<file path="config.mk">
export PLATFORM = asap7
export DESIGN_NAME = key_repeat_shaper
export DESIGN_NICKNAME = d
export VERILOG_FILES = /design/src/rtl/key_repeat_shaper.sv
export SDC_FILE = /design/constraint.sdc
export NUM_CORES = 1
export LEC_CHECK = 0
export ABC_AREA = 1
export BUFFER_PORTS_ARGS = -buffer_cell BUFx2_ASAP7_75t_R
export CAP_MARGIN = 20
export CORE_UTILIZATION = 54
export CORNER = BC
export DETAILED_ROUTE_END_ITERATION = 10
export PLACE_DENSITY_LB_ADDON = 0.05
export SLEW_MARGIN = 20
export SYNTH_ARGS = -nofsm -noshare
export SYNTH_HDL_FRONTEND = slang
export SYNTH_SLANG_ARGS = --single-unit
</file>
<file path="constraint.sdc">
# times in ps, capacitances in fF
create_clock -name frame_clk -period 560 [get_ports frame_clk]
set_input_delay 28 -clock frame_clk [delete_from_list [all_inputs] [get_ports frame_clk]]
set_output_delay 28 -clock frame_clk [all_outputs]
set_load 0.5 [all_outputs]
</file>
<file path="src/rtl/key_repeat_shaper.sv">
// Keycode to move-command shaper: press emission, DAS/ARR auto-repeat, one-entry valid/ack slot.
// Optional saturating drop counter output enabled by defining KEY_DROP_COUNT_EN.
module key_repeat_shaper #(
  parameter int DAS_FRAMES = 10,
  parameter int ARR_FRAMES = 3
) (
  input  logic       frame_clk,
  input  logic       Reset,
  input  logic [7:0] keycode,
  input  logic       cmd_ack,
  output logic [7:0] cmd_key,
  output logic       cmd_valid,
  output logic       cmd_drop
`ifdef KEY_DROP_COUNT_EN
  ,
  output logic [7:0] drop_count
`endif
);

  localparam logic [7:0] KEY_LEFT   = 8'h04;
  localparam logic [7:0] KEY_RIGHT  = 8'h07;
  localparam logic [7:0] KEY_DOWN   = 8'h16;
  localparam logic [7:0] KEY_ROTATE = 8'h1A;
  localparam logic [5:0] DAS_LOAD   = 6'(DAS_FRAMES - 1);
  localparam logic [5:0] ARR_LOAD   = 6'(ARR_FRAMES - 1);

  typedef enum logic [1:0] {IDLE, DELAY, REPEAT, HOLD} state_t;

  state_t     state;
  logic [7:0] held_key;
  logic [5:0] counter;

  logic [7:0] fkey;
  logic       repeatable;
  logic       press;
  logic       timeout;
  logic       emit;
  logic       overwrite;

  always_comb begin
    fkey = 8'h00;
    if (keycode == KEY_LEFT || keycode == KEY_RIGHT ||
        keycode == KEY_DOWN || keycode == KEY_ROTATE)
      fkey = keycode;
  end

  // Whenever something is emitted the emitted code equals fkey, whether it is a press or a repeat.
  assign repeatable = (fkey == KEY_LEFT) || (fkey == KEY_RIGHT) || (fkey == KEY_DOWN);
  assign press      = (fkey != 8'h00) && (fkey != held_key);
  assign timeout    = (fkey != 8'h00) && !press && (counter == 6'd0) &&
                      (state == DELAY || state == REPEAT);
  assign emit       = press || timeout;
  assign overwrite  = emit && cmd_valid && !cmd_ack;

  always_ff @(posedge frame_clk) begin
    if (Reset) begin
      state     <= IDLE;
      held_key  <= 8'h00;
      counter   <= 6'd0;
      cmd_key   <= 8'h00;
      cmd_valid <= 1'b0;
      cmd_drop  <= 1'b0;
    end else begin
      if (fkey == 8'h00) begin
        state    <= IDLE;
        held_key <= 8'h00;
      end else if (press) begin
        held_key <= fkey;
        if (repeatable) begin
          state   <= DELAY;
          counter <= DAS_LOAD;
        end else begin
          state <= HOLD;
        end
      end else begin
        case (state)
          DELAY: begin
            if (counter != 6'd0) begin
              counter <= counter - 6'd1;
            end else begin
              state   <= REPEAT;
              counter <= ARR_LOAD;
            end
          end
          REPEAT: begin
            if (counter != 6'd0) counter <= counter - 6'd1;
            else                 counter <= ARR_LOAD;
          end
          default: ;
        endcase
      end

      // An emission always wins the slot; an ack only empties it when nothing new arrives.
      if (emit) begin
        cmd_key   <= fkey;
        cmd_valid <= 1'b1;
        cmd_drop  <= overwrite;
      end else begin
        cmd_drop <= 1'b0;
        if (cmd_ack && cmd_valid) begin
          cmd_valid <= 1'b0;
          cmd_key   <= 8'h00;
        end
      end
    end
  end

`ifdef KEY_DROP_COUNT_EN
  always_ff @(posedge frame_clk) begin
    if (Reset)
      drop_count <= 8'h00;
    else if (overwrite && drop_count != 8'hFF)
      drop_count <= drop_count + 8'd1;
  end
`endif

endmodule

</file>
<file path="asap7_excerpts/config.mk">
# Some lines of asap7/config.mk
# The design's config.mk overrides what is set with ?=.
export DONT_USE_CELLS          = *x1p*_ASAP7* *xp*_ASAP7*
export DONT_USE_CELLS          += SDF* ICG*
export PLACE_DENSITY ?= 0.60
export MIN_ROUTING_LAYER       ?= M2
export MIN_CLK_ROUTING_LAYER   ?= M4
export MAX_ROUTING_LAYER       ?= M7
</file>
<file path="asap7_excerpts/tech.lef">
# Some lines of asap7/lef/asap7_tech_1x_201209.lef
LAYER M2
  TYPE ROUTING ;
  DIRECTION HORIZONTAL ;
  WIDTH 0.018 ;
  PITCH 0.045 0.036 ;
END M2
LAYER M3
  TYPE ROUTING ;
  DIRECTION VERTICAL ;
  PITCH 0.036 ;
  WIDTH 0.018 ;
END M3
LAYER M4
  TYPE ROUTING ;
  DIRECTION HORIZONTAL ;
  PITCH 0.048 ;
  WIDTH 0.024 ;
END M4
LAYER M5
  TYPE ROUTING ;
  DIRECTION VERTICAL ;
  PITCH 0.048 ;
  WIDTH 0.024 ;
END M5
LAYER M6
  TYPE ROUTING ;
  DIRECTION HORIZONTAL ;
  PITCH 0.064 ;
  WIDTH 0.032 ;
END M6
LAYER M7
  TYPE ROUTING ;
  DIRECTION VERTICAL ;
  PITCH 0.064 ;
  WIDTH 0.032 ;
  TYPE ROUTING ;
  DIRECTION VERTICAL ;
END M7
# Some lines of asap7/lef/asap7sc7p5t_28_R_1x_220121a.lef
SITE asap7sc7p5t
  CLASS CORE ;
  SIZE 0.054 BY 0.270 ;
END asap7sc7p5t
</file>
<file path="asap7_excerpts/setRC.tcl">
# Some lines of asap7/setRC.tcl
# Resistance in kohm and capacitance in fF, per um of wire. Final timing uses extracted values instead.
set_layer_rc -layer M2 -resistance 4.62311E-02 -capacitance 1.84542E-01
set_layer_rc -layer M3 -resistance 3.63251E-02 -capacitance 1.53955E-01
set_layer_rc -layer M4 -resistance 2.03083E-02 -capacitance 1.89434E-01
set_layer_rc -layer M5 -resistance 1.93005E-02 -capacitance 1.71593E-01
set_layer_rc -layer M6 -resistance 1.18619E-02 -capacitance 1.76146E-01
set_layer_rc -layer M7 -resistance 1.25311E-02 -capacitance 1.47030E-01
set_wire_rc -signal -resistance 3.23151E-02 -capacitance 1.73323E-01
set_wire_rc -clock -resistance 5.13971E-02 -capacitance 1.44549E-01
</file>
<file path="asap7_excerpts/cells.lib">
/* Excerpt of the cell library that the flow read, with its values unchanged. Cells: for some kinds
   of gate, the type with the most instances after synthesis (run 1). It also covers part of the
   worst setup path after layout (run 1). Delay tables are given for some arcs of that path. The
   other tables are samples, cut to their first index points. All files have the units and
   conditions of the first. Everything else is left out. */
/* asap7/lib/NLDM/asap7sc7p5t_INVBUF_RVT_FF_nldm_220122.lib.gz */
library (asap7sc7p5t_INVBUF_RVT_FF_nldm_211120) {
  delay_model : table_lookup;
  capacitive_load_unit (1,ff);
  leakage_power_unit : "1pW";
  time_unit : "1ps";
  voltage_unit : "1V";
  nom_temperature : 0;
  nom_voltage : 0.77;
  operating_conditions (PVT_0P77V_0C) {
    process : 1;
    temperature : 0;
    voltage : 0.77;
  }
  cell (INVx1_ASAP7_75t_R) {
    area : 0.04374;
    leakage_power () {
      value : 32.6162;
    }
    pin (Y) {
      direction : output;
      function : "!A";
    }
    pin (A) {
      direction : input;
      capacitance : 0.683716;
    }
  }
}
/* asap7/lib/NLDM/asap7sc7p5t_SIMPLE_RVT_FF_nldm_211120.lib.gz */
library (asap7sc7p5t_SIMPLE_RVT_FF_nldm_250407) {
  lu_table_template (delay_template_7x7) {
    variable_1 : input_net_transition;
    variable_2 : total_output_net_capacitance;
  }
  power_lut_template (power_template_7x7) {
    variable_1 : input_transition_time;
    variable_2 : total_output_net_capacitance;
  }
  cell (AND3x1_ASAP7_75t_R) {
    area : 0.08748;
    pin (Y) {
      direction : output;
      function : "(A * B * C)";
      timing () {
        related_pin : "A";
        timing_sense : positive_unate;
        timing_type : combinational;
        cell_rise (delay_template_7x7) {
          index_1 ("5, 10, 20, 40, 80, 160, 320");
          index_2 ("0.72, 1.44, 2.88, 5.76, 11.52, 23.04, 46.08");
          values ( \
            "16.0344, 18.6404, 23.0903, 31.0843, 46.3355, 76.5464, 136.823", \
            "17.3127, 19.9042, 24.3472, 32.3537, 47.6155, 77.8285, 138.107", \
            "19.8466, 22.4517, 26.9087, 34.9106, 50.1874, 80.3965, 140.697", \
            "23.2598, 25.891, 30.4629, 38.6268, 53.9673, 84.1819, 144.492", \
            "28.0943, 30.7526, 35.2763, 43.4149, 58.9087, 89.3045, 149.595", \
            "34.8629, 37.6854, 42.2992, 50.426, 65.7889, 96.2693, 156.899", \
            "44.3464, 47.5245, 52.4611, 60.7998, 76.2058, 106.644, 167.15" \
          );
        }
      }
    }
    pin (A) {
      direction : input;
      capacitance : 0.653322;
    }
    pin (B) {
      direction : input;
      capacitance : 0.612447;
    }
    pin (C) {
      direction : input;
      capacitance : 0.645417;
    }
  }
  cell (NAND2x1_ASAP7_75t_R) {
    area : 0.08748;
    cell_leakage_power : 73.0228;
    leakage_power () {
      value : 73.0228;
    }
    pin (Y) {
      direction : output;
      function : "(!A) + (!B)";
    }
    pin (A) {
      direction : input;
      capacitance : 1.07898;
    }
    pin (B) {
      direction : input;
      capacitance : 1.08055;
    }
  }
  cell (NOR2x1_ASAP7_75t_R) {
    area : 0.08748;
    cell_leakage_power : 45.8729;
    leakage_power () {
      value : 45.8729;
    }
    pin (Y) {
      direction : output;
      function : "(!A * !B)";
      internal_power () {
        related_pin : "B";
        rise_power (power_template_7x7) {
          index_1 ("5, 10");
          index_2 ("0.72, 1.44, 2.88");
          values ( \
            "0.582777, 0.596245, 0.607077", \
            "0.567803, 0.578972, 0.593691" \
          );
        }
      }
    }
    pin (A) {
      direction : input;
      capacitance : 1.08944;
    }
    pin (B) {
      direction : input;
      capacitance : 1.10419;
    }
  }
  cell (NOR2x2_ASAP7_75t_R) {
    area : 0.1458;
    pin (Y) {
      direction : output;
      function : "(!A * !B)";
      timing () {
        related_pin : "A";
        timing_sense : negative_unate;
        timing_type : combinational;
        cell_fall (delay_template_7x7) {
          index_1 ("5, 10, 20, 40, 80, 160, 320");
          index_2 ("1.44, 2.88, 5.76, 11.52, 23.04, 46.08, 92.16");
          values ( \
            "6.93264, 8.73211, 12.1946, 18.9811, 32.4361, 59.2911, 112.931", \
            "8.44666, 10.2645, 13.7471, 20.5541, 34.041, 60.8854, 114.546", \
            "10.7156, 13.02, 16.8879, 23.7455, 37.2477, 64.1424, 117.774", \
            "13.7775, 16.8085, 21.8272, 29.9906, 43.7167, 70.5953, 124.258", \
            "17.9366, 21.8517, 28.4557, 39.1611, 55.9979, 83.5882, 137.283", \
            "23.6692, 28.6913, 37.2894, 51.4539, 73.5418, 107.884, 163.325", \
            "31.7071, 38.2692, 49.5177, 67.7089, 96.9505, 142.348, 211.687" \
          );
        }
      }
    }
    pin (A) {
      direction : input;
      capacitance : 2.10831;
    }
    pin (B) {
      direction : input;
      capacitance : 2.22658;
    }
  }
}
/* asap7/lib/NLDM/asap7sc7p5t_SEQ_RVT_FF_nldm_220123.lib */
library (asap7sc7p5t_SEQ_RVT_FF_nldm_220123) {
  lu_table_template (delay_template_7x7) {
    variable_1 : input_net_transition;
    variable_2 : total_output_net_capacitance;
  }
  power_lut_template (passive_power_template_7x1) {
    variable_1 : input_transition_time;
  }
  cell (DFFHQNx1_ASAP7_75t_R) {
    area : 0.2916;
    leakage_power () {
      value : 150.698;
    }
    pin (QN) {
      direction : output;
      function : "IQN";
      timing () {
        related_pin : "CLK";
        timing_sense : non_unate;
        timing_type : rising_edge;
        cell_rise (delay_template_7x7) {
          index_1 ("5, 10, 20, 40, 80, 160, 320");
          index_2 ("0.72, 1.44, 2.88, 5.76, 11.52, 23.04, 46.08");
          values ( \
            "33.7549, 37.0862, 42.5329, 51.6495, 67.6078, 98.0141, 158.312", \
            "35.3278, 38.6193, 44.0722, 53.2093, 69.1807, 99.5755, 159.863", \
            "37.8917, 41.225, 46.6707, 55.7888, 71.7458, 102.15, 162.447", \
            "41.5975, 44.9369, 50.3807, 59.4977, 75.4545, 105.863, 166.15", \
            "46.4214, 49.7606, 55.2055, 64.3239, 80.2705, 110.691, 170.977", \
            "52.6827, 56.0193, 61.4665, 70.5944, 86.5556, 116.977, 177.287", \
            "60.1412, 63.481, 68.9239, 78.0464, 94.0076, 124.42, 184.711" \
          );
        }
      }
    }
    pin (CLK) {
      direction : input;
      capacitance : 0.52201;
      internal_power () {
        when : "(!D * !QN)";
        fall_power (passive_power_template_7x1) {
          index_1 ("5, 10");
          values ( \
            "0.729938, 0.724046" \
          );
        }
      }
    }
    pin (D) {
      direction : input;
      capacitance : 0.62135;
    }
    ff (IQN,IQNN) {
      clocked_on : "CLK";
      next_state : "!D";
    }
  }
}
</file>
# Word-level counts from Yosys, hierarchy flattened
# Index checks and enable logic that the tools add are counted.
dict set report totals {
  reg_bits 26
  out_inout_bits 10
}
dict set report op_classes {
  add_sub_neg 1
  n_eq_ne 12
  muxes 13
  n_bitwise 2
  n_reduce_logical 28
}
# cell count
set op_table {}
lappend op_table {{$eq A8 B3 Y1 const B} 4}
lappend op_table {{$eq A8 B5 Y1 const B} 3}
lappend op_table {{$mux W6} 4}
lappend op_table {{$mux W8} 3}
lappend op_table {{$logic_not A8 Y1} 1}
lappend op_table {{$mux W2} 4}
lappend op_table {{$ne A8 B8 Y1} 1}
lappend op_table {{$reduce_bool A8 Y1} 1}
lappend op_table {{$logic_and A1 B1 Y1} 7}
lappend op_table {{$logic_or A1 B1 Y1} 7}
lappend op_table {{$logic_not A6 Y1} 1}
lappend op_table {{$reduce_bool A2 Y1} 3}
lappend op_table {{$reduce_bool A6 Y1} 1}
lappend op_table {{$reduce_or A2 Y1} 3}
lappend op_table {{$sub A6 B1 Y6 const B} 1}
lappend op_table {{$ne A2 B2 Y1 const B} 2}
lappend op_table {{$reduce_and A3 Y1} 1}
lappend op_table {{$eq A2 B1 Y1 const B} 1}
lappend op_table {{$eq A2 B2 Y1 const B} 1}
lappend op_table {{$logic_not A1 Y1} 2}
lappend op_table {{$mux W1} 2}
lappend op_table {{$not A1 Y1} 2}
lappend op_table {{$reduce_and A2 Y1} 1}

# Longest topological paths before layout
# Gate-level depths: netlist (run 1).
dict set report depth {
  word_depth 14
  depth_mapped 14
  ltp_nobuf 13
}

# Worst setup path before layout (run 1)
# Ideal clock, no wire load.
dict set report synth_path {
  path_type {input-to-reg}
  startpoint {input keycode[1]}
  endpoint {register cmd_key[0]}
  arrival_ps 230.8
  slack_ps 314.1
  path_stages 13
  cell_sequence {BUFx6f -> INVx4 -> NAND2x2 -> NOR2x1 -> OAI21x1 -> NAND2x2 -> XNOR2x1 -> NOR2x2 -> AOI21x1 -> NOR2x2 -> NOR2x2 -> NAND2x1 -> NAND2x1}
}
dict set report synth_via {
  elab_chain_cells 13
  elab_cells_between_ends 18
}
# item line_no
set synth_rtl {}
lappend synth_rtl {{start: declaration} 9} ;# input logic [7:0] keycode,
lappend synth_rtl {{$eq A8 B3 Y1} 42} ;# if (keycode == KEY_LEFT || keycode == KEY_RIGHT ||
lappend synth_rtl {{$logic_or A1 B1 Y1 (2 in series)} 42}
lappend synth_rtl {{$logic_or A1 B1 Y1} 43} ;# keycode == KEY_DOWN || keycode == KEY_ROTATE)
lappend synth_rtl {{$mux W8 *} 42}
lappend synth_rtl {{$ne A8 B8 Y1 / $reduce_bool A8 Y1 (equally long branches)} {49, 50}}
lappend synth_rtl {{$logic_and A1 B1 Y1} 49} ;# assign press = (fkey != 8'h00) && (fkey != held_key);
lappend synth_rtl {{$logic_not A1 Y1} 50} ;# assign timeout = (fkey != 8'h00) && !press && (counter == 6'd0) &&
lappend synth_rtl {{$logic_and A1 B1 Y1 (3 in series)} 50}
lappend synth_rtl {{$logic_or A1 B1 Y1} 52} ;# assign emit = press || timeout;
lappend synth_rtl {{$mux W8 / $reduce_bool A2 Y1 (equally long branches)} n/a}
lappend synth_rtl {{end signal: assignment} 95} ;# cmd_key <= fkey;
lappend synth_rtl {{end: declaration} 11} ;# output logic [7:0] cmd_key,
# Every way passes the cells marked *; elsewhere a longest branch is shown, timed or not.
# A chain may end at the register's enable or synchronous reset.

# Worst setup path after layout (run 1)
dict set report layout_path {
  startpoint {register counter[0]}
  endpoint {register cmd_key[3]}
}
dict set report layout_via {
  elab_chain_cells 5
  elab_cells_between_ends 6
}
# item line_no
set layout_rtl {}
lappend layout_rtl {{start: declaration} 31} ;# logic [5:0] counter;
lappend layout_rtl {{start signal: assignment} 79} ;# counter <= counter - 6'd1;
lappend layout_rtl {{start signal: assignment} 86} ;# if (counter != 6'd0) counter <= counter - 6'd1;
lappend layout_rtl {{$logic_not A6 Y1 *} 50}
lappend layout_rtl {{$logic_and A1 B1 Y1 * (2 in series)} 50}
lappend layout_rtl {{$logic_or A1 B1 Y1 *} 52}
lappend layout_rtl {{$mux W8 / $reduce_bool A2 Y1 (equally long branches)} n/a}
# Marks and branches as above.

# Cells and area after synthesis (run 1), for the excerpt's cell types
# cell_type count area_um2
set synth_cells_by_type {}
lappend synth_cells_by_type {NOR2x1 32 2.799}
lappend synth_cells_by_type {NAND2x1 28 2.449}
lappend synth_cells_by_type {INVx1 24 1.050}
lappend synth_cells_by_type {DFFHQNx1 20 5.832}
lappend synth_cells_by_type {NOR2x2 6 0.875}
lappend synth_cells_by_type {AND3x1 3 0.262}
lappend synth_cells_by_type {{types not in the excerpt (18)} 80 9.506}
lappend synth_cells_by_type {{all cells} 193 22.774}

# Worst setup path after layout (run 1), arc by arc
# Extracted parasitics: loads include the wires, and delays are computed at the effective capacitance, not at the whole load.
dict set report layout_launch {
  path_type {reg-to-reg}
  launch_clk_at_ps 34.0
}
# cell_type pins edge_in_out input_wire_delay_ps input_slew_ps fanout output_load_fF arc_delay_ps t_out_ps
set layout_path_arcs {}
lappend layout_path_arcs {DFFHQNx1 {CLK -> QN} {rise -> rise} 0.0 25.8 4 4.83 53.7 87.7}
lappend layout_path_arcs {NAND2x1 {A -> Y} {rise -> fall} 0.3 38.3 2 2.33 13.6 101.7}
lappend layout_path_arcs {NOR2x1 {B -> Y} {fall -> rise} 0.3 18.0 3 2.99 15.9 117.9}
lappend layout_path_arcs {AND3x1 {A -> Y} {rise -> rise} 0.2 22.6 4 3.65 29.4 147.5}
lappend layout_path_arcs {AND2x2 {A -> Y} {rise -> rise} 0.2 27.0 5 5.49 24.6 172.2}
lappend layout_path_arcs {AND3x1 {A -> Y} {rise -> rise} 0.3 20.9 2 3.52 28.7 201.2}
lappend layout_path_arcs {NOR2x2 {A -> Y} {rise -> fall} 0.3 26.5 6 9.36 22.7 224.2}
lappend layout_path_arcs {NOR2x2 {B -> Y} {fall -> rise} 0.7 43.0 6 6.08 22.0 246.9}
lappend layout_path_arcs {NAND2x1 {B -> Y} {rise -> fall} 0.3 29.5 1 1.20 10.1 257.3}
lappend layout_path_arcs {NAND2x1 {B -> Y} {fall -> rise} 0.1 13.1 1 0.76 8.6 266.0}
dict set report layout_path_end {
  arrival_ps 266.1
  t_required_ps 586.9
  slack_ps 320.8
}

==> flow_summary_export.csv, run 1 <==
group,metric,value,unit
timing,finalSetupViolCount,0,
clock_network,cts.repair.resized,0,
power_and_ir_drop,leakage,15.72,nW
worst_setup_path,slowest_delay,54,ps
clock_network,clockRootBuffer,"BUFx2",
worst_setup_path,r2r-end,"cmd_key[3]",
global_route,grt_pass1_wl,595,um
power_and_ir_drop,power.density,3635,nW/um^2
worst_setup_path,slowest_stage,"DFFHQNx1",
synthesis,synth_xor_area_share,5.698,%
die,die_y,8.494,um
timing,tightest_slew,76.93,ps
die,fp.dieW,8.494,um
timing,slew_headroom,75.96,%
outcome,status,"finished, final reports clean",
global_route,overflow,0,
clock_network,cts_setup_buffers,0,
synthesis,synth_comb_area_leader,"simple AND/OR/NAND/NOR gates",
global_route,grt_pass1_vias,1395,
placement,io_buffers,17,
timing,min_period,239.2,ps
hold_path,whs_endpoint,"cmd_drop",
power_and_ir_drop,ir_worst_vdd,1.492,mV
synthesis,synth_top_area_cell,"DFFHQNx1",
drt,drt_pre_antenna_iters,2,
clock_network,holdBufCountCts,0,
worst_setup_path,r2r_cells,9,
clock_network,clk_pin_slew,28,ps
synthesis,ys_seq_elements,20,
synthesis,synthAdderAreaFrac,0,%
timing,rsz0062_at_grt,"no",
timing,skew,3.338,ps
synthesis,synth_compound_area_share,18.12,%
drt,drtAntennaViolNets,0,
drt,wl,349,um
cells_and_area,final_cells,257,
worst_setup_path,start_kind,"register",
drt,first_iter_violations,15,
synthesis,synth_seq_area_share,25.61,%
synthesis,ys_warn_count,1,
die,initial_core_util,57.07,%
synthesis,synth_top_area_share,25.61,%
die,ios,21,
synthesis,synth_area,22.77,sq um
synthesis,syn_inst,193,
global_route,grt_max_degree,13,
worst_setup_path,required,587,ps
timing,maxClockFrequency,4181,MHz
worst_setup_path,crit_arrival,266,ps
flow_run,cap_violations,0,
hold_path,hp-start,"cmd_ack",
hold_path,holdPathStages,3,
placement,gp_congestion,0.5371,
drt,post_drt_wl_per_cell,1.358,um
clock_network,clock_latency,35,ps
placement,dp_hpwl,301.8,um
synthesis,synth_area_leaders,"DFFHQNx1 26%, NOR2x1 12%, NAND2x1 11%",
hold_path,hp-class,"in2reg",
worst_setup_path,cpMostUsedCell,"NAND2x1",
worst_setup_path,worstSetupEndpointType,"register",
worst_setup_path,rr_startpoint,"counter[0]",
timing,fin_setup_tns,0,ps
clock_network,htreeDepth,1,
die,coreArea,39.91,sq um
synthesis,ys_types,24,
cells_and_area,area_growth,11.08,%
clock_network,cts.path.max_buffers,2,
clock_network,cts_tree,"built",
worst_setup_path,crit_family,"simple AND/OR/NAND/NOR gates",
cells_and_area,fin_nets,223,
synthesis,yosys.area_share.simple,41.93,%
clock_network,clock_sinks,20,
timing,drv_slew,0,
cells_and_area,drive_above_1_share,27.01,%
worst_setup_path,ff2ff_setup_slack,321,ps
worst_setup_path,path_class,"reg2reg",
worst_setup_path,path_max_fanout,6,
worst_setup_path,crit_buf_inv,0,
clock_network,cts_buffers,3,
drt,vias,1447,
global_route,grt_util_all_layers,6.619,%
cells_and_area,antennaDiodeCount,0,
drt,via_per_inst,5.630,
synthesis,avgSynthCellArea,0.1180,sq um
drt,drc_errors,0,
timing,timing.final.crit_share,42.71,%
die,dieArea,72.15,sq um
placement,placed_cells,253,
worst_setup_path,crit_path_cell_trace,"NAND2x1 > NOR2x1 > AND3x1 > AND2x2 > AND3x1 > NOR2x2 > NOR2x2 > NAND2x1 > NAND2x1",
timing,hold_viol_final,0,
die,num_rows,23,
[registers in the layout, summed over array words and instances, names as in the netlist]
| name | cells |
|---|---|
| cmd_drop | 1 |
| cmd_key | 5 |
| cmd_valid | 1 |
| counter | 6 |
| held_key | 5 |
| state | 2 |
[layer usage]
| metal | vias up | track usage, % | routed length, um |
|---|---|---|---|
| M7 | - | 0 | 0 |
| M1 | 625 | - | - |
| M5 | 0 | 1.625 | 9 |
| M2 | 767 | 13.67 | 140 |
| M3 | 43 | 14.41 | 176 |
| M6 | 0 | 0 | 0 |
| M4 | 12 | 2.204 | 22 |
[placed cells by master (no fill, tap or decap), types with 5 or more instances in the layout]
master	synthesis	final
NOR2x1	32	32
NAND2x1	28	28
INVx1	24	24
BUFx2	4	20
DFFHQNx1	20	20
OAI21x1	11	11
AOI21x1	11	11
NAND3x1	8	8
AO21x1	8	8
INVx2	6	6
NOR2x2	6	6
XOR2x2	6	6
AND2x2	6	6
OA21x2	5	5
[how the worst max path moves through the flow]
stage / cells past startpoint / endpoint / from / slack [ps]
floorplan: 13 / cmd_key[0] / keycode[1] / 314
global placement: 14 / cmd_key[2] / keycode[2] / 282
detailed placement: 14 / cmd_key[2] / keycode[2] / 280
CTS: 14 / cmd_key[3] / keycode[2] / 321
global route: 14 / cmd_key[0] / keycode[2] / 310
finish: 9 / cmd_key[3] / counter[0] / 321
[report_power, final]
part	total [mW]	switching [mW]	internal [mW]	leakage [nW]
logic	0.0122	0.00832	0.00383	12.2
clock network	0.0263	0.0180	0.00832	0.179
registers	0.0535	0.0000231	0.0535	3.30
[Yosys cell counts (all sizes together)]
cell,n
NAND3,9
DFFHQN,20
NAND2,32
AND3,3
NOR2,38
TIELO,1
OA21,5
OAI21,11
INV,31
AND2,6
AO21,8
NOR3,3
BUF,5
XOR2,6
AOI21,11
AOI211,2
XNOR2,2
[metrics by stage]
stage	hold slack (ps)	setup WS, ps	instance area (sq um)	power [mW]	util, %
global placement	40.64	281.8	25.00	0.06773	62.66
detailed placement	40.85	279.8	25.00	0.06788	62.66
CTS	9.631	321.5	25.30	0.09241	63.39
global route	8.900	310.2	25.30	0.09402	63.39
finish	10.10	320.8	25.30	0.09194	63.39
floorplan	36.12	314.1	22.86	0.06526	-
[tightest hold or removal path, delay by kind of cell]
kind | cells | cell delay (ps)
buf+inv | 1 | 11
simple gates | 2 | 20
[cell type report]
class	instances	area (sq um)
sequential	20	5.832
clock inverter	1	0.07290
inverter	31	1.487
multi-input combinational	136	14.97
fill	234	14.61
clock buffer	3	0.2187
tie	3	0.1312
tap	46	1.341
timing repair buffer	17	1.239
[logic make-up after synthesis]
kind of cell,count (synthesis)
AO/OA/AOI/OAI,37
other,1
flip-flops,20
buffers and inverters,36
AND/OR/NAND/NOR,91
XOR/XNOR,8
Note: power is estimated with default switching activity, not from simulation.
==> run 2: changes to the inputs <==
ABC_AREA = 0   (was 1)
clock period = 235 ps   (was 560 ps; I/O delays follow)
==> run 2 against run 1 <==
Effect of this change:
- clock power grew 140%
- first-iteration DRC count shrank 40%
- largest power group unchanged
- highest routed layer unchanged
- clock skew down 0.50 ps
==> flow_summary_export.csv, run 2 <==
group,metric,value,unit
clock_network,cts.path.max_buffers,2,
cells_and_area,fin_util,65.68,%
die,dieArea,60.25,sq um
timing,skew,2.841,ps
synthesis,ys_warn_count,1,
timing,min_period,212.3,ps
synthesis,avgSynthCellArea,0.1245,sq um
cells_and_area,reg_top3,"counter: 6 flops, cmd_key: 5 flops, held_key: 5 flops",
drt,drtAntennaViolNets,0,
synthesis,synth_top_area_share,32.52,%
cells_and_area,drive_above_1_share,35.84,%
global_route,grt_pass1_wl,505,um
clock_network,cts_setup_buffers,0,
synthesis,synth.most_common_cell,"INVx1",
timing,drv_slew,0,
clock_network,cts_tree,"built",
clock_network,cts.repair.resized,0,
timing,hold_viol_final,0,
placement,placed_cells,208,
clock_network,cts_buffers,3,
power_and_ir_drop,leakage,14.02,nW
drt,dr_wl_m3,143,um
die,initial_core_util,55.25,%
drt,first_iter_violations,9,
worst_setup_path,start_kind,"register",
cells_and_area,antennaDiodeCount,0,
synthesis,ys_types,32,
timing,tightest_slew,52.71,ps
cells_and_area,layout_common_cells,"23 x BUFx2, 21 x INVx1, 20 x DFFHQNx1",
timing,rsz0062_at_grt,"no",
drt,wl_m2,111,um
die,num_rows,21,
cells_and_area,final_cells,215,
worst_setup_path,required,263,ps
synthesis,ys_seq_elements,20,
cells_and_area,area_growth,18.86,%
drt,wl_m4,27,um
synthesis,synth.top_cells.by_count,"21 x INVx1, 20 x DFFHQNx1, 12 x NOR2x1",
drt,post_drt_wl_per_cell,1.340,um
flow_run,cap_violations,0,
worst_setup_path,worstSetupEndpointType,"register",
placement,dp_hpwl,232.6,um
die,ios,21,
cells_and_area,final_common_cell,"BUFx2",
synthesis,synth_area_leaders,"DFFHQNx1 33%, AOI21x1 5.9%, NOR2x1 5.9%",
timing,maxClockFrequency,4710,MHz
clock_network,clockRootBuffer,"BUFx2",
global_route,overflow,0,
die,fp.dieW,7.762,um
drt,drt_pre_antenna_iters,2,
clock_network,clk_pin_slew,27,ps
drt,via_per_inst,5.865,
worst_setup_path,path_class,"reg2reg",
timing,fin_setup_tns,0,ps
clock_network,clock_sinks,20,
synthesis,syn_inst,144,
worst_setup_path,path_max_fanout,8,
cells_and_area,largest_reg_flops,6,
synthesis,ys.flop_type,"DFFHQNx1",
die,coreArea,32.46,sq um
drt,maxUsedRoutingLayer,"M5",
placement,gp_congestion,0.4992,
cells_and_area,fin_nets,185,
synthesis,synth_area,17.93,sq um
global_route,grt_max_degree,14,
timing,finalSetupViolCount,0,
drt,wl,288,um
synthesis,synth_top_area_cell,"DFFHQNx1",
clock_network,clock_latency,35,ps
global_route,grt_pass1_vias,1223,
worst_setup_path,slowest_delay,49,ps
synthesis,ys_async_sr_fraction,0,%
drt,drc_errors,0,
drt,vias,1261,
worst_setup_path,slowest_stage,"DFFHQNx1",
synthesis,synth_seq_area_share,32.52,%
hold_path,hp-class,"in2reg",
timing,slew_headroom,83.53,%
die,die_y,7.762,um
cells_and_area,top_register,"counter",
clock_network,htreeDepth,1,
worst_setup_path,crit_arrival,240,ps
timing,timing.final.crit_share,90.34,%
power_and_ir_drop,ir_worst_vdd,6.150,mV
global_route,grt_util_all_layers,6.427,%
power_and_ir_drop,power.density,10110,nW/um^2
worst_setup_path,crit_path_cell_trace,"INVx1 > AND3x1 > OA211x2 > OA22x2 > AND5x2 > AND5x1 > AO221x2",
outcome,status,"finished, final reports clean",
placement,io_buffers,17,
==> run 2: cell types whose count changed after synthesis, sizes merged, moves of 6 or more <==
cell   previous run  this run
NOR2             38        12
NAND2            32         5
AND3              3         9
NAND3             9         0
OR3               0         6
INV              31        21
OAI21            11         4
==> run 2: worst max-delay path, delay by kind of cell, from the launching register on <==
| kind | cells | cell delay, ps |
|---|---|---|
| flops | 1 | 49 |
| compound gates | 3 | 59 |
| simple gates | 3 | 87 |
| buf+inv | 1 | 10 |
==> run 2: what timing repair did <==
action / CTS / global route
hold endpoints to repair: 6 / 0
endpoints found under the setup margin: 0 / 0
hold buffers: 3 / 0
==> run 2: final timing paths <==
path / cells past startpoint / slack, ps / endpoint / start
setup / recovery: 7 / 23 / counter[4] / held_key[3]
hold / removal: 3 / 7 / held_key[4] / keycode[4]
setup reg to reg: 7 / 23 / counter[4] / held_key[3]
hold reg to reg: 2 / 47 / counter[3] / counter[3]
==> run 2: layout make-up <==
class	count	area, sq um
Inverter	21	0.9185
Tap cell	42	1.225
Multi-Input combinational cell	95	10.53
Tie cell	3	0.1312
Clock buffer	3	0.2187
Fill cell	197	11.14
Clock inverter	1	0.07290
Timing Repair Buffer	30	2.391
Sequential cell	20	5.832
==> run 2: cell families after synthesis <==
family | after synthesis | synth area share, %
AO/OA/AOI/OAI | 35 | 23.41
buffers and inverters | 28 | 8.537
other | 1 | 0.2439
flip-flops | 20 | 32.52
XOR/XNOR | 7 | 6.423
AND/OR/NAND/NOR | 53 | 28.86
==> run 2: metal layers <==
| metal | vias to the layer above | track usage, % |
|---|---|---|
| M1 | 546 | - |
| M2 | 650 | 13.87 |
| M3 | 58 | 13.42 |
| M4 | 7 | 2.101 |
| M5 | 0 | 1.890 |
| M6 | 0 | 0 |
| M7 | - | 0 |
==> run 2: stage by stage <==
stage	setup WS, ps	total power, mW	hold slack (ps)	area [sq um]
after floorplan	7.764	0.1497	22.63	18.02
after global placement	5.835	0.1563	35.00	20.81
after detailed placement	4.279	0.1565	35.11	20.81
after CTS	24.07	0.2165	6.847	21.32
after global routing	16.78	0.2207	7.628	21.32
final	22.69	0.2154	6.728	21.32
==> run 2: where the power goes <==
group | total [mW] | internal [mW] | switching, mW | leakage, nW
Sequential | 0.128 | 0.128 | 0.000151 | 3.30
Clock | 0.0633 | 0.0199 | 0.0434 | 0.179
Combinational | 0.0242 | 0.0109 | 0.0133 | 10.5
==> run 3: changes to the inputs <==
clock period = 250 ps   (was 235 ps; I/O delays follow)
==> run 3 against run 2 <==
Effect of this change:
- design area down 2.3%
- first-iteration DRC count rose by 140%
- sequential power down 6%
- power fell by 9.8%
- count of clock-buffer cells in the layout unchanged
- sequential cell count unchanged
- combinational power is 8% lower
- final cell count fell by 2.3%
- largest power group unchanged
- highest routed layer unchanged
==> flow_summary_export.csv, run 3 (synthesis results as in run 2) <==
group,metric,value,unit
power_and_ir_drop,power.density,9337,nW/um^2
global_route,grt_util_all_layers,6.486,%
outcome,status,"finished, final reports clean",
worst_setup_path,ff2ff_setup_slack,39,ps
cells_and_area,fin_nets,181,
drt,first_iter_violations,22,
die,coreArea,32.46,sq um
die,initial_core_util,55.25,%
cells_and_area,stdcell_area,20.82,sq um
power_and_ir_drop,switching_share,24.75,%
cells_and_area,layout_common_cells,"24 x BUFx2, 21 x INVx1, 20 x DFFHQNx1",
cells_and_area,drive_above_1_share,33.93,%
power_and_ir_drop,leakage,13.23,nW
cells_and_area,n_fill_cell,196,
drt,vias,1267,
global_route,grt_pass1_wl,505,um
power_and_ir_drop,ir_worst_vdd,5.332,mV
worst_setup_path,crit_path_cell_trace,"INVx1 > AND3x1 > OA211x2 > OA22x2 > AND5x2 > AND5x1 > AO221x2",
die,die_y,7.762,um
worst_setup_path,r2r_cells,7,
worst_setup_path,slowest_stage,"DFFHQNx1",
worst_setup_path,crit_arrival,239,ps
hold_path,whs_endpoint,"held_key[4]",
drt,wl,290,um
power_and_ir_drop,p_total,0.1944,mW
timing,rsz0062_at_grt,"no",
global_route,overflow,0,
timing,hold_viol_final,0,
cells_and_area,ff_latch_area,5.832,sq um
clock_network,htreeDepth,1,
timing,whs,9.133,ps
clock_network,clk_pin_slew,24,ps
global_route,grt_max_degree,14,
worst_setup_path,crit_family,"simple AND/OR/NAND/NOR gates",
timing,drv_slew,0,
worst_setup_path,slowest_delay,48,ps
worst_setup_path,crit_buf_inv,1,
timing,fin_setup_tns,0,ps
clock_network,cts.path.max_buffers,2,
placement,gp_congestion,0.4949,
power_and_ir_drop,combPwrFrac,11.4,%
drt,via_per_inst,6.033,
die,fp.dieW,7.762,um
cells_and_area,largest_reg_flops,6,
global_route,grt_pass1_vias,1241,
clock_network,cts_setup_buffers,0,
clock_network,cts_buffers,3,
placement,io_buffers,17,
timing,setup_ws,39.10,ps
drt,drt_pre_antenna_iters,2,
placement,placed_cell_area,20.31,sq um
drt,post_drt_wl_per_cell,1.381,um
drt,drtAntennaViolNets,0,
worst_setup_path,path_max_fanout,8,
power_and_ir_drop,power_frac_seq,61.8,%
timing,skew,2.830,ps
cells_and_area,top_register,"counter",
timing,finalSetupViolCount,0,
clock_network,clockRootBuffer,"BUFx2",
die,num_rows,21,
cells_and_area,reg_top3,"counter: 6 flops, cmd_key: 5 flops, held_key: 5 flops",
power_and_ir_drop,power_frac_clock,26.7,%
hold_path,hp-start,"keycode[4]",
hold_path,holdPathStages,3,
worst_setup_path,path_class,"reg2reg",
timing,tightest_slew,53.55,ps
cells_and_area,area_growth,16.10,%
drt,drc_errors,0,
placement,dp_hpwl,231.3,um
clock_network,clock_latency,34,ps
cells_and_area,final_common_cell,"BUFx2",
power_and_ir_drop,switchingPower,0.04811,mW
placement,pre_cts_ws,14.39,ps
cells_and_area,multiInputGateArea,10.53,sq um
flow_run,cap_violations,0,
worst_setup_path,start_kind,"register",
worst_setup_path,rr_startpoint,"held_key[3]",
worst_setup_path,required,278,ps
die,dieArea,60.25,sq um
timing,slew_headroom,83.26,%
timing,maxClockFrequency,4742,MHz
worst_setup_path,r2r-end,"counter[4]",
clock_network,cts_tree,"built",
power_and_ir_drop,p_int,0.1463,mW
worst_setup_path,worstSetupEndpointType,"register",
worst_setup_path,worstSetupPathDepth,7,
clock_network,clock_sinks,20,
timing,min_period,210.9,ps
timing,timing.final.crit_share,84.36,%
hold_path,hp-class,"in2reg",
die,ios,21,
cells_and_area,antennaDiodeCount,0,
-- run 3: cell types whose count changed in the layout (fill, tap and decap cells not counted) --
cell	change
INVx3	-1
BUFx3	-4
BUFx6f	-1
BUFx2	+1
-- run 3: layout make-up --
class	instances	area share, %
multi-input combinational	95	50.56
sequential	20	28.01
clock buffer	3	1.050
inverter	21	4.412
tie	3	0.6303
tap	42	5.882
timing repair buffer	26	9.454
-- run 3: worst max path at each step --
stage | start | end | slack (ps)
floorplan | keycode[1] | counter[4] | 22
global placement | keycode[2] | counter[4] | 16
detailed placement | keycode[2] | counter[4] | 14
CTS | held_key[3] | counter[4] | 39
global route | counter[0] | cmd_key[0] | 31
finish | held_key[3] | counter[4] | 39
-- run 3: layer usage --
| layer | wire, um | vias up | share of wire [%] | GRT usage [%] |
|---|---|---|---|---|
| M5 | 7 | 0 | 2.4 | 2.035 |
| M2 | 119 | 662 | 41 | 14.02 |
| M1 | - | 537 | - | - |
| M7 | 0 | - | 0 | 0 |
| M3 | 137 | 59 | 47 | 13.09 |
| M6 | 0 | 0 | 0 | 0 |
| M4 | 26 | 9 | 9.0 | 2.521 |
-- run 3: power by group through the flow --
| stage | Clock (mW) | Combinational, mW | Sequential (mW) |
|---|---|---|---|
| after floorplan | 0 | 0.0155 | 0.125 |
| after CTS | 0.0534 | 0.0222 | 0.120 |
| final | 0.0520 | 0.0222 | 0.120 |
| after global routing | 0.0562 | 0.0232 | 0.120 |
| after detailed placement | 0 | 0.0212 | 0.125 |
| after global placement | 0 | 0.0209 | 0.125 |
-- run 3: worst register-to-register path, stage by stage, from the launching register on --
cell and delay [ps]:
DFFHQNx1 48, INVx1 10, AND3x1 18, OA211x2 21
OA22x2 21, AND5x2 38, AND5x1 33, AO221x2 17
-- run 3: metrics by stage --
stage / std cells / util, %
after global placement: 203 / 62.58
after global routing: 210 / 64.15
after floorplan: 146 / -
after CTS: 210 / 64.15
final: 210 / 64.15
after detailed placement: 203 / 62.58
-- run 3: what timing repair did --
action,CTS,global route
hold endpoints to repair,6,0
hold buffers,4,0
gates resized for setup,0,0
